`config.mk`:
```
export PLATFORM = ihp-sg13g2
export DESIGN_NAME = wb_counter_bridge
export DESIGN_NICKNAME = d
export VERILOG_FILES = /design/src/rtl/wb_bridge_pkg.sv /design/src/rtl/wb_bridge_timeout.sv /design/src/rtl/wb_counter_bridge.sv
export SDC_FILE = /design/constraint.sdc
export NUM_CORES = 1
export LEC_CHECK = 0
export BUFFER_PORTS_ARGS = -buffer_cell sg13g2_buf_4
export CORE_MARGIN = 20
export CORE_UTILIZATION = 45
export DETAILED_ROUTE_END_ITERATION = 7
export HOLD_SLACK_MARGIN = 0.06
export PLACE_DENSITY_LB_ADDON = 0.08
export REMOVE_ABC_BUFFERS = 1
export SLEW_MARGIN = 20
export SYNTH_ARGS = -nofsm -noshare
export SYNTH_HDL_FRONTEND = slang
export SYNTH_SLANG_ARGS = --single-unit
```
`constraint.sdc`:
```
create_clock -name wb_clk_i -period 2.5 [get_ports wb_clk_i]
set_input_delay 0.25 -clock wb_clk_i [delete_from_list [all_inputs] [get_ports wb_clk_i]]
set_output_delay 0.25 -clock wb_clk_i [all_outputs]
set_load 0.05 [all_outputs]
```
`src/rtl/wb_bridge_pkg.sv`:
```
// ---------------------------------------------------------------------------
// wb_bridge_pkg
// Shared types and constants for the Wishbone-to-counter bridge.
//   state_e    : bridge FSM state encoding (IDLE/REQ/ACK/ERR, 2 bits)
//   WB_SEL_W   : Wishbone byte-select width
//   WB_DAT_W   : Wishbone data/address width
//   tmo_cnt_w(): width of the REQ-cycle timeout counter
// Optional feature macro used by the bridge: WB_BRIDGE_TIMEOUT_EN
// ---------------------------------------------------------------------------
package wb_bridge_pkg;

    typedef enum logic [1:0] {
        ST_IDLE = 2'd0,
        ST_REQ  = 2'd1,
        ST_ACK  = 2'd2,
        ST_ERR  = 2'd3
    } state_e;

    localparam int WB_SEL_W = 4;
    localparam int WB_DAT_W = 32;

    // Counter only has to reach cycles-1, so $clog2(cycles) bits suffice.
    // Floor of 1 keeps the vector legal for the smallest allowed setting.
    function automatic int tmo_cnt_w(input int cycles);
        return (cycles <= 2) ? 1 : $clog2(cycles);
    endfunction

endpackage

```
`src/rtl/wb_bridge_timeout.sv`:
```
// ---------------------------------------------------------------------------
// wb_bridge_timeout
// Counts the cycles the bridge spends waiting in REQ and flags expiry on the
// last allowed cycle. Only instantiated when WB_BRIDGE_TIMEOUT_EN is defined.
// Ports:
//   clk     in  clock (posedge)
//   rst_n   in  asynchronous active-low reset
//   clr     in  hold counter at zero (bridge not in REQ)
//   en      in  count this cycle (bridge in REQ)
//   expire  out high in the REQ cycle where count == TIMEOUT_CYCLES-1
// ---------------------------------------------------------------------------
module wb_bridge_timeout
    import wb_bridge_pkg::*;
#(
    parameter int TIMEOUT_CYCLES = 16
) (
    input  logic clk,
    input  logic rst_n,
    input  logic clr,
    input  logic en,
    output logic expire
);

    localparam int CNT_W = tmo_cnt_w(TIMEOUT_CYCLES);
    localparam logic [CNT_W-1:0] CNT_LAST = CNT_W'(TIMEOUT_CYCLES - 1);

    logic [CNT_W-1:0] count_q;
    logic [CNT_W-1:0] count_d;

    assign expire = en && (count_q == CNT_LAST);

    always_comb begin
        count_d = count_q;
        if (clr) begin
            count_d = '0;
        end else if (en && !expire) begin
            // Saturate at the last value; the bridge leaves REQ on expiry anyway.
            count_d = count_q + 1'b1;
        end
    end

    always_ff @(posedge clk or negedge rst_n) begin
        if (!rst_n) begin
            count_q <= '0;
        end else begin
            count_q <= count_d;
        end
    end

endmodule

```
`src/rtl/wb_counter_bridge.sv`:
```
// ---------------------------------------------------------------------------
// wb_counter_bridge
// Wishbone classic slave in front of the user-area counter. A bus cycle that
// hits the address window becomes one valid/wstrb/wdata request; the
// counter's ready pulse returns rdata to the bus with a one-cycle ack.
// Misses (and, optionally, stalled requests) end with a one-cycle err so the
// management SoC never hangs.
// Optional feature: define WB_BRIDGE_TIMEOUT_EN to terminate REQ with err
// after TIMEOUT_CYCLES cycles without ready.
// Ports:
//   wb_clk_i, wb_rst_ni          clock, async active-low reset
//   wbs_cyc_i/stb_i/we_i/sel_i/adr_i/dat_i   Wishbone slave inputs
//   wbs_ack_o, wbs_err_o         one-cycle termination pulses
//   wbs_dat_o                    read data, zero-extended from BITS
//   valid, wstrb, wdata          request to counter (wstrb 0 on reads)
//   ready, rdata                 counter response pulse and read data
//   busy_o                       high whenever the FSM is not IDLE
// ---------------------------------------------------------------------------
module wb_counter_bridge
    import wb_bridge_pkg::*;
#(
    parameter int                   BITS           = 32,
    parameter logic [WB_DAT_W-1:0] ADDR_BASE      = 32'h3000_0000,
    parameter logic [WB_DAT_W-1:0] ADDR_MASK      = 32'hFFFF_0000,
    parameter int                   TIMEOUT_CYCLES = 16
) (
    input  logic                wb_clk_i,
    input  logic                wb_rst_ni,
    input  logic                wbs_cyc_i,
    input  logic                wbs_stb_i,
    input  logic                wbs_we_i,
    input  logic [WB_SEL_W-1:0] wbs_sel_i,
    input  logic [WB_DAT_W-1:0] wbs_adr_i,
    input  logic [WB_DAT_W-1:0] wbs_dat_i,
    output logic                wbs_ack_o,
    output logic                wbs_err_o,
    output logic [WB_DAT_W-1:0] wbs_dat_o,
    output logic                valid,
    output logic [WB_SEL_W-1:0] wstrb,
    output logic [BITS-1:0]     wdata,
    input  logic                ready,
    input  logic [BITS-1:0]     rdata,
    output logic                busy_o
);

    state_e              state_q, state_d;
    logic [WB_SEL_W-1:0] wstrb_q, wstrb_d;
    logic [BITS-1:0]     wdata_q, wdata_d;
    logic [WB_DAT_W-1:0] dat_o_q, dat_o_d;

    logic addr_hit;
    logic tmo_expire;

    assign addr_hit = (wbs_adr_i & ADDR_MASK) == ADDR_BASE;

`ifdef WB_BRIDGE_TIMEOUT_EN
    wb_bridge_timeout #(
        .TIMEOUT_CYCLES(TIMEOUT_CYCLES)
    ) u_timeout (
        .clk    (wb_clk_i),
        .rst_n  (wb_rst_ni),
        .clr    (state_q != ST_REQ),
        .en     (state_q == ST_REQ),
        .expire (tmo_expire)
    );
`else
    // No timeout: REQ waits for ready or abort. The expression is constant
    // false; it only keeps TIMEOUT_CYCLES referenced in this build.
    assign tmo_expire = (TIMEOUT_CYCLES < 0);
`endif

    always_comb begin
        state_d = state_q;
        wstrb_d = wstrb_q;
        wdata_d = wdata_q;
        dat_o_d = dat_o_q;
        unique case (state_q)
            ST_IDLE: begin
                // ready is not looked at here, so stray pulses are dropped.
                if (wbs_cyc_i && wbs_stb_i) begin
                    if (addr_hit) begin
                        wstrb_d = wbs_we_i ? wbs_sel_i : '0;
                        wdata_d = wbs_dat_i[BITS-1:0];
                        state_d = ST_REQ;
                    end else begin
                        state_d = ST_ERR;
                    end
                end
            end
            ST_REQ: begin
                // Master abort outranks ready, which outranks the timeout.
                if (!wbs_cyc_i) begin
                    state_d = ST_IDLE;
                end else if (ready) begin
                    dat_o_d             = '0;
                    dat_o_d[BITS-1:0]   = rdata;
                    state_d             = ST_ACK;
                end else if (tmo_expire) begin
                    state_d = ST_ERR;
                end
            end
            ST_ACK:  state_d = ST_IDLE;
            ST_ERR:  state_d = ST_IDLE;
            default: state_d = ST_IDLE;
        endcase
    end

    always_ff @(posedge wb_clk_i or negedge wb_rst_ni) begin
        if (!wb_rst_ni) begin
            state_q <= ST_IDLE;
            wstrb_q <= '0;
            wdata_q <= '0;
            dat_o_q <= '0;
        end else begin
            state_q <= state_d;
            wstrb_q <= wstrb_d;
            wdata_q <= wdata_d;
            dat_o_q <= dat_o_d;
        end
    end

    // Handshake outputs are pure state decodes: valid drops the cycle after
    // ready (state has moved to ACK), and ack/err can never coincide.
    assign valid     = (state_q == ST_REQ);
    assign wbs_ack_o = (state_q == ST_ACK);
    assign wbs_err_o = (state_q == ST_ERR);
    assign busy_o    = (state_q != ST_IDLE);
    assign wstrb     = wstrb_q;
    assign wdata     = wdata_q;
    assign wbs_dat_o = dat_o_q;

endmodule

```
==> flow_metrics.py, run 1 <==
metrics = {
    "detailed_routing": {
        "vias_per_cell": 5.13,
        "ant_nets": 0,
        "wl_per_cell_um": 31.1,
        "drtIter0Drc": 57,
        "first_pass_iters": 4,
        "num_vias": 1899,
        "drc": 0,
        "routed_wirelength_um": 11500,
    },
    "job": {
        "cap_violations": 0,
    },
    "pwr": {
        "ir_drop_mv": 5.05,
        "leakage_uw": 0.265,
        "p_per_area_mw_per_mm2": 423,
    },
    "logic_synthesis": {
        "ys_warn_count": 1,
        "syn-cell-area_mm2": 0.00510,
        "post_synth_num_cell_types": 17,
        "synthTopCellsByCount": "70 x dfrbpq_1, 62 x mux2_1, 6 x mux2_2",
        "postSynthCellCount": 169,
        "seq_area_frac_synth_pct": 67.2,
        "synth_top_area_cell": "dfrbpq_1",
        "post-synth-top-count-cell": "dfrbpq_1",
        "synth.area.top_cells": "dfrbpq_1 67%, mux2_1 22%, buf_16 2.7%",
        "synthFlopType": "dfrbpq_1",
        "syn_area_per_cell_um2": 30.2,
        "ys_ff_latch": 70,
        "yosysTopAreaCellShare_pct": 67.2,
    },
    "cts": {
        "clk_latency_ns": 0.32,
        "post-cts-setup-buffer-count": 0,
        "cts.sink_count": 70,
        "cts_made_buffers": 17,
        "holdBufCountCts": 0,
        "cts_resized": 0,
        "cts_buffer_depth": 2,
        "path_clk_slew_ns": 0.03,
        "cts_htree_levels": 4,
        "cts_tree": "done",
        "root_buffer": "buf_4",
    },
    "timing": {
        "drv_fanout": 1,
        "slew-limit-headroom_pct": 82.9,
        "clock_skew_ns": 0.00287,
        "tightest_slew_ns": 0.430,
        "hold_viol": 0,
        "setup_viol": 0,
        "fin_setup_tns_ns": 0,
        "drv_slew": 0,
        "layout_worst_path_cycle_share_pct": 56.6,
        "rsz0062_at_grt": "false",
        "post-route-min-period_ns": 1.41,
        "fmaxAchievable_mhz": 707,
    },
    "global_route": {
        "grt_use_metal3_pct": 12.4,
        "grt_start_max_net_pins": 17,
        "grt_use_metal2_pct": 18.6,
        "busiest_layer": "Metal2",
        "grt_usage_pct": 7.55,
        "globalRouteOverflowTotal": 0,
        "first_global_vias": 2242,
        "gr-usage-metal4_pct": 0,
        "grt_pass1_wl_um": 17200,
        "antenna_found_initial": 0,
    },
    "setup_path": {
        "startpoint_type": "flip-flop",
        "cp_slowest_cell": "nor4_2",
        "cp-end-kind": "flip-flop",
        "criticalPathCategory": "reg2reg",
        "required_ns": 2.70,
        "path_cells": "nand2b_1, nor4_2, buf_1, mux2_1",
        "crit_fanout": 8,
        "cpPeakStageDelay_ns": 0.41,
        "worstPathArrival_ns": 1.62,
    },
    "final_layout": {
        "area_growth_pct": 53.7,
        "regArea_mm2": 0.00343,
        "drive_gt1_share_pct": 50.5,
        "fill_cells": 453,
        "multi_input_area_mm2": 0.00149,
        "antennaDiodeCount": 0,
        "nNetsFinal": 468,
        "final_cell_area_mm2": 0.00784,
    },
    "floorplan": {
        "die_area_mm2": 0.0215,
        "die_h_um": 146,
        "start_util_pct": 47.1,
        "die_w_um": 146,
        "placementRows": 27,
        "core_mm2": 0.0108,
        "pin_count": 178,
        "n_tap_cell": 0,
    },
    "placed_design": {
        "port-buffer-count": 161,
        "place.gp.congestion": 0.584,
        "place_area_mm2": 0.00740,
        "place.detailed.hpwl_um": 9600,
    },
    "run_status": {
        "violations": "fanout limit",
        "outcome": "finished, violations left",
    },
    "hold_path": {
        "hp-class": "in2reg",
    },
}
## report_power, final
| group | switching (uW) | internal (uW) | total [uW] |
|---|---|---|---|
| clock | 295 | 493 | 788 |
| sequential | 63.6 | 1740 | 1810 |
| combinational | 399 | 320 | 719 |
## final timing paths
| path | endpoint | slack [ns] | cells after the start | startpoint |
|---|---|---|---|---|
| setup / recovery | wdata[5] | 1.09 | 4 | state_q[1] |
| hold / removal | wbs_dat_o[19] | 0.12 | 2 | rdata[19] |
| setup reg to reg | wdata[5] | 1.09 | 4 | state_q[1] |
| hold reg to reg | wdata[1] | 0.32 | 1 | wdata[1] |
| max in group asynchronous | wdata[19] | 1.62 | 4 | wb_rst_ni |
| min in group asynchronous | wbs_dat_o[23] | 0.13 | 1 | wb_rst_ni |
## area by class of cell
type,instances,share of cell area [%]
flip-flops and latches,70,43.7
repair buffers,181,31.6
multi-input cells,92,18.9
clock buffers,17,5.00
clock inverters,10,0.694
## registers in the layout (all words and copies together), names as in the netlist
signal / count
state_q: 2
wbs_dat_o: 32
wdata: 32
wstrb: 4
## per-layer routing
metal / part of all wire (%) / wire length, um
Metal3: 46 / 5230
Metal5: 0 / 0
Metal4: 0.73 / 84
Metal2: 54 / 6180
## cell usage in the layout (no fill, tap or decap)
| cell type | Yosys | routed |
|---|---|---|
| dfrbpq_1 | 70 | 70 |
| mux2_1 | 62 | 62 |
| buf_1 | 0 | 20 |
| nand2b_1 | 3 | 3 |
| buf_4 | 0 | 162 |
| nand4_1 | 1 | 1 |
| or2_1 | 1 | 1 |
| buf_8 | 1 | 16 |
| nor2b_1 | 2 | 2 |
| and2_1 | 5 | 5 |
| nor2_2 | 1 | 1 |
| inv_1 | 0 | 10 |
| nor2_1 | 3 | 3 |
| mux2_2 | 6 | 6 |
| nand2_1 | 2 | 2 |
| nor4_2 | 2 | 2 |
| nor4_1 | 2 | 2 |
| o21ai_1 | 2 | 2 |
## stage by stage
step	hold slack [ns]	utilization (%)	setup slack [ns]	total power [uW]	cells
3_5_place_dp	0.312	68.3	0.791	2550	343
4_1_cts	0.102	72.4	1.07	3340	370
2_1_floorplan	0.347	-	0.260	2200	162
5_1_grt	0.0890	72.4	0.967	3420	370
3_3_place_gp	0.311	68.3	0.775	2540	343
6_report	0.116	72.4	1.09	3320	370
## worst max-delay path, delay by kind of cell, from the launching register on
family | cells | cell delay (ns)
buf+inv | 1 | 0.30
flops | 1 | 0.20
mux | 1 | 0.21
simple gates | 2 | 0.58
## kinds of logic (layout without fill, tap and decap cells)
logic type      after synthesis  after routing  synth area share (%)
simple gates                 22             22                  4.37
flops                        70             70                  67.2
buf+inv                       7            208                  3.66
compound gates                2              2                 0.356
mux                          68             68                  24.4
Power figures use the tool's default switching activity.
==> run 2: changes to the inputs <==
CORE_UTILIZATION = 41   (was 45)
clock period = 1.21 ns   (was 2.5 ns; I/O delays follow)
==> run 2 against run 1 <==
Effect of this change: maximum frequency rose by 27%; first-iteration DRC count increased by 25%; clock power rose by 110%; the flow still finishes with violations (fanout limit); critical path type unchanged; largest power group unchanged; setup slack worse by 0.99 ns; largest cell class is now non-clock buffers; clock skew about the same.
==> flow_metrics.py, run 2 (same netlist as run 1, synthesis figures left out) <==
metrics = {
    "final_layout": {
        "drive_gt1_share_pct": 44.4,
        "regArea_mm2": 0.00343,
        "mostFrequentLayoutCell": "buf_4",
        "final_cell_mix": "164 x buf_4, 75 x dlygate4sd3_1, 70 x dfrbpq_1",
        "final_cell_area_mm2": 0.00925,
        "area_growth_pct": 81.3,
        "antennaDiodeCount": 0,
        "fill_cells": 415,
        "multi_input_area_mm2": 0.00149,
        "nNetsFinal": 551,
    },
    "pwr": {
        "leakage_uw": 0.276,
        "p_per_area_mw_per_mm2": 763,
        "ir_drop_mv": 8.91,
    },
    "cts": {
        "cts_made_buffers": 17,
        "cts_buffer_depth": 2,
        "cts_htree_levels": 4,
        "clk_latency_ns": 0.33,
        "root_buffer": "buf_4",
        "cts.sink_count": 70,
        "path_clk_slew_ns": 0.03,
        "cts_tree": "done",
    },
    "timing": {
        "fmaxAchievable_mhz": 901,
        "clock_skew_ns": 0.00281,
        "slew-limit-headroom_pct": 90.9,
        "drv_fanout": 1,
        "hold_viol": 0,
        "post-route-min-period_ns": 1.11,
        "rsz0062_at_grt": "false",
        "drv_slew": 0,
        "timing.hold.ws_ns": 0.0974,
        "tightest_slew_ns": 0.228,
        "layout_worst_path_cycle_share_pct": 91.8,
        "setup_viol": 0,
        "fin_setup_tns_ns": 0,
    },
    "setup_path": {
        "worstPathArrival_ns": 1.32,
        "cpPeakStageDelay_ns": 0.20,
        "required_ns": 1.42,
        "startpoint_type": "flip-flop",
        "worst-path-buf-inv": 2,
        "cp-end-kind": "flip-flop",
        "cp_top_family": "simple AND/OR/NAND/NOR gates",
        "criticalPathCategory": "reg2reg",
        "cp_slowest_cell": "dfrbpq_1",
        "crit_fanout": 8,
        "path_cells": "nand2b_1, nor4_2, buf_8, buf_1, mux2_1",
    },
    "global_route": {
        "globalRouteOverflowTotal": 0,
        "grt_pass1_wl_um": 20400,
        "grt_usage_pct": 8.25,
        "first_global_vias": 2625,
        "grt_start_max_net_pins": 17,
        "antenna_found_initial": 0,
    },
    "floorplan": {
        "core_mm2": 0.0118,
        "die_area_mm2": 0.0230,
        "start_util_pct": 43.3,
        "pin_count": 178,
        "placementRows": 28,
        "n_tap_cell": 0,
        "die_h_um": 152,
        "die_w_um": 152,
    },
    "detailed_routing": {
        "route.metal3.wl_um": 5660,
        "ant_nets": 0,
        "routed_wirelength_um": 13500,
        "wl_metal4_um": 37,
        "wl_per_cell_um": 29.7,
        "drtIter0Drc": 71,
        "vias_per_cell": 4.98,
        "top_layer": "Metal4",
        "first_pass_iters": 5,
        "drc": 0,
        "routedLengthmetal2_um": 7750,
        "num_vias": 2258,
    },
    "placed_design": {
        "place_area_mm2": 0.00758,
        "port-buffer-count": 161,
        "place.gp.congestion": 0.598,
        "place.detailed.hpwl_um": 10100,
    },
    "job": {
        "cap_violations": 0,
    },
    "run_status": {
        "violations": "fanout limit",
        "outcome": "finished, violations left",
    },
    "hold_path": {
        "hp-class": "in2reg",
    },
}
==> run 2: cell count changes in the layout (fill, tap and decap cells not counted) <==
cell	delta
buf_2	+6
dlygate4sd3_1	+75
buf_4	+2
buf_8	+6
buf_1	-6
==> run 2: cell type report <==
class / instances / area share [%]
clock buffer: 17 / 4.24
clock inverter: 10 / 0.588
timing repair buffer: 264 / 42.0
sequential: 70 / 37.1
multi-input combinational: 92 / 16.1
==> run 2: metrics by stage <==
step	instances	total power [uW]	setup WS, ns	utilization, %
6_report	453	7060	0.0996	78.5
5_1_grt	453	7290	0.0236	78.5
4_1_cts	453	7100	0.0628	78.5
3_5_place_dp	351	5290	-0.0234	64.3
3_3_place_gp	351	5270	-0.00238	64.3
2_1_floorplan	162	4550	-0.901	-
==> run 2: path summary, 6_finish.rpt <==
path / startpoint / endpoint / slack, ns / cells after the start
worst max-delay path: state_q[1] / wstrb[3] / 0.1 / 5
worst min-delay path: wbs_cyc_i / state_q[0] / 0.1 / 4
worst max register to register: state_q[1] / wstrb[3] / 0.1 / 5
worst min register to register: wbs_dat_o[29] / wbs_dat_o[29] / 0.32 / 1
max in group asynchronous: wb_rst_ni / wdata[28] / 0.44 / 4
min in group asynchronous: wb_rst_ni / wbs_dat_o[4] / 0.37 / 2
==> run 2: per-layer routing <==
layer / track usage (%) / up-vias
Metal5: 0 / -
Metal1: - / 1219
Metal3: 12.1 / 13
Metal4: 0 / 0
Metal2: 22.1 / 1026
==> run 2: what timing repair did <==
item                                   4_1_cts  5_1_grt
setup endpoints to repair                    0        8
hold buffers                                75        0
setup buffers                                0        0
endpoints found under the hold margin       73        0
resized for setup                            0        1
==> run 2: power breakdown <==
group	switching (uW)	internal, uW
registers	132	3600
logic	873	803
clock network	625	1020
total	1630	5430
==> run 2: worst min-delay path: cells and delay by family <==
kind,cells,cell delay (ns)
buffers and inverters,2,0.16
and+or+nand+nor,2,0.11
==> run 3: changes to the inputs <==
BUFFER_PORTS_ARGS = -buffer_cell sg13g2_buf_2   (was -buffer_cell sg13g2_buf_4)
==> run 3 against run 2 <==
Effect of this change: sequential share of layout area increased by 4.0 points; wire length increased by 0.16%; die area unchanged; sequential power about the same; largest cell class is now sequential cells; critical path type unchanged; largest power group unchanged; hold slack got worse by 0.020 ns; non-clock buffer count decreased by 3; global-route usage decreased by 0.10 points; clock power about the same; setup slack improved by 0.013 ns; critical endpoint is now wbs_dat_o[2]; first-iteration DRC count increased by 4.2%; the flow still finishes with violations (fanout limit).
==> flow_metrics.py, run 3 (same netlist as run 1, synthesis figures left out) <==
metrics = {
    "floorplan": {
        "placementRows": 28,
        "die_h_um": 152,
        "pin_count": 178,
        "die_w_um": 152,
        "n_tap_cell": 0,
        "core_mm2": 0.0118,
        "die_area_mm2": 0.0230,
        "start_util_pct": 43.3,
    },
    "setup_path": {
        "worstPathArrival_ns": 1.31,
        "cp_top_family": "buffers and inverters",
        "path_cells": "nand2b_1, buf_1, nor2_2, buf_2, mux2_1",
        "cpPeakStageDelay_ns": 0.20,
        "required_ns": 1.43,
        "worst-path-buf-inv": 2,
        "cp-end-kind": "flip-flop",
        "cp_slowest_cell": "dfrbpq_1",
        "startpoint_type": "flip-flop",
        "crit_fanout": 8,
        "criticalPathCategory": "reg2reg",
    },
    "timing": {
        "hold_viol": 0,
        "slew-limit-headroom_pct": 91.2,
        "fin_setup_tns_ns": 0,
        "tightest_slew_ns": 0.220,
        "timing.hold.ws_ns": 0.0772,
        "fmaxAchievable_mhz": 911,
        "clock_skew_ns": 0.00812,
        "rsz0062_at_grt": "false",
        "drv_slew": 0,
        "post-route-min-period_ns": 1.10,
        "layout_worst_path_cycle_share_pct": 90.7,
        "drv_fanout": 1,
        "setup_viol": 0,
    },
    "placed_design": {
        "place_area_mm2": 0.00669,
        "place.gp.congestion": 0.604,
        "port-buffer-count": 161,
        "place.detailed.hpwl_um": 9300,
    },
    "final_layout": {
        "nNetsFinal": 548,
        "drive_gt1_share_pct": 44.2,
        "area_growth_pct": 63.5,
        "antennaDiodeCount": 0,
        "final_cell_area_mm2": 0.00834,
        "mostFrequentLayoutCell": "buf_2",
        "final_cell_mix": "164 x buf_2, 74 x dlygate4sd3_1, 70 x dfrbpq_1",
    },
    "pwr": {
        "p_comb_share_pct": 21.2,
        "leakage_uw": 0.303,
        "swShare_pct": 23.6,
        "p_per_area_mw_per_mm2": 817,
        "ir_drop_mv": 9.85,
        "p_seq_share_pct": 54.7,
        "p_int_uw": 5210,
        "pwr-share-clk_pct": 24.1,
        "power_switching_uw": 1610,
    },
    "global_route": {
        "globalRouteOverflowTotal": 0,
        "grt_pass1_wl_um": 20000,
        "antenna_found_initial": 0,
        "first_global_vias": 2534,
        "grt_usage_pct": 8.15,
        "grt_start_max_net_pins": 17,
    },
    "hold_path": {
        "hp-class": "in2reg",
    },
    "detailed_routing": {
        "route.metal3.wl_um": 5700,
        "num_vias": 2240,
        "drc": 0,
        "vias_per_cell": 4.98,
        "first_pass_iters": 4,
        "routedLengthmetal2_um": 7670,
        "ant_nets": 0,
        "routed_wirelength_um": 13500,
        "wl_metal4_um": 99,
        "wl_per_cell_um": 29.9,
        "drtIter0Drc": 74,
    },
    "cts": {
        "cts_buffer_depth": 2,
        "post-cts-setup-buffer-count": 0,
        "clk_latency_ns": 0.33,
        "cts_htree_levels": 4,
        "path_clk_slew_ns": 0.03,
        "root_buffer": "buf_4",
        "cts.sink_count": 70,
        "cts_resized": 0,
        "cts_tree": "done",
        "cts_made_buffers": 17,
    },
    "job": {
        "cap_violations": 0,
    },
    "run_status": {
        "outcome": "finished, violations left",
        "violations": "fanout limit",
    },
}
## run 3: changes by cell type in the layout (fill, tap and decap cells not counted), sizes merged
cell,delta
buf,-2
dlygate4sd3,-1
## run 3: layout make-up
cell class	count	area, um^2
repair buffers	261	2980
clock buffers	17	392
clock inverters	10	54.4
fillers	493	3440
multi-input cells	92	1490
flip-flops and latches	70	3430
## run 3: path summary, 6_finish.rpt
kind	slack (ns)	endpoint	from	depth (start not counted)
max	0.11	wbs_dat_o[2]	state_q[1]	5
min	0.08	state_q[1]	wbs_adr_i[29]	4
max reg2reg	0.11	wbs_dat_o[2]	state_q[1]	5
min reg2reg	0.32	wbs_dat_o[5]	wbs_dat_o[5]	1
max in group asynchronous	0.43	wdata[3]	wb_rst_ni	4
min in group asynchronous	0.41	wbs_dat_o[10]	wb_rst_ni	2
## run 3: stage by stage
step / total power, uW / utilization [%] / cells / setup WS (ns)
finish: 6820 / 70.8 / 450 / 0.112
global route: 7050 / 70.8 / 450 / 0.00218
CTS: 6840 / 70.8 / 450 / 0.0999
detailed placement: 5040 / 56.8 / 349 / 0.0142
global placement: 5040 / 56.8 / 349 / 0.00734
floorplan: 4550 / - / 162 / -0.901
## run 3: tightest hold or removal path, delay by kind of cell
family	cells	cell delay (ns)
AND/OR/NAND/NOR	2	0.10
buffers and inverters	1	0.06
AO/OA/AOI/OAI	1	0.07
## run 3: repair_timing
action                                  in CTS  in global routing
hold buffers                                74                  0
endpoints found under the hold margin       72                  0
endpoints found under the setup margin       0                  2
## run 3: metal layers
layer	vias up	track usage, %	part of all wire, %
Metal1	1212	-	-
Metal2	1014	21.3	57
Metal3	14	12.3	42
Metal4	0	0.0592	0.73
Metal5	-	0	0
## run 3: power groups by stage
stage	combinational [uW]	sequential, uW	clock, uW
CTS	1440	3730	1670
global route	1510	3760	1770
finish	1450	3730	1650
detailed placement	1290	3750	0
global placement	1280	3750	0
floorplan	229	4320	0
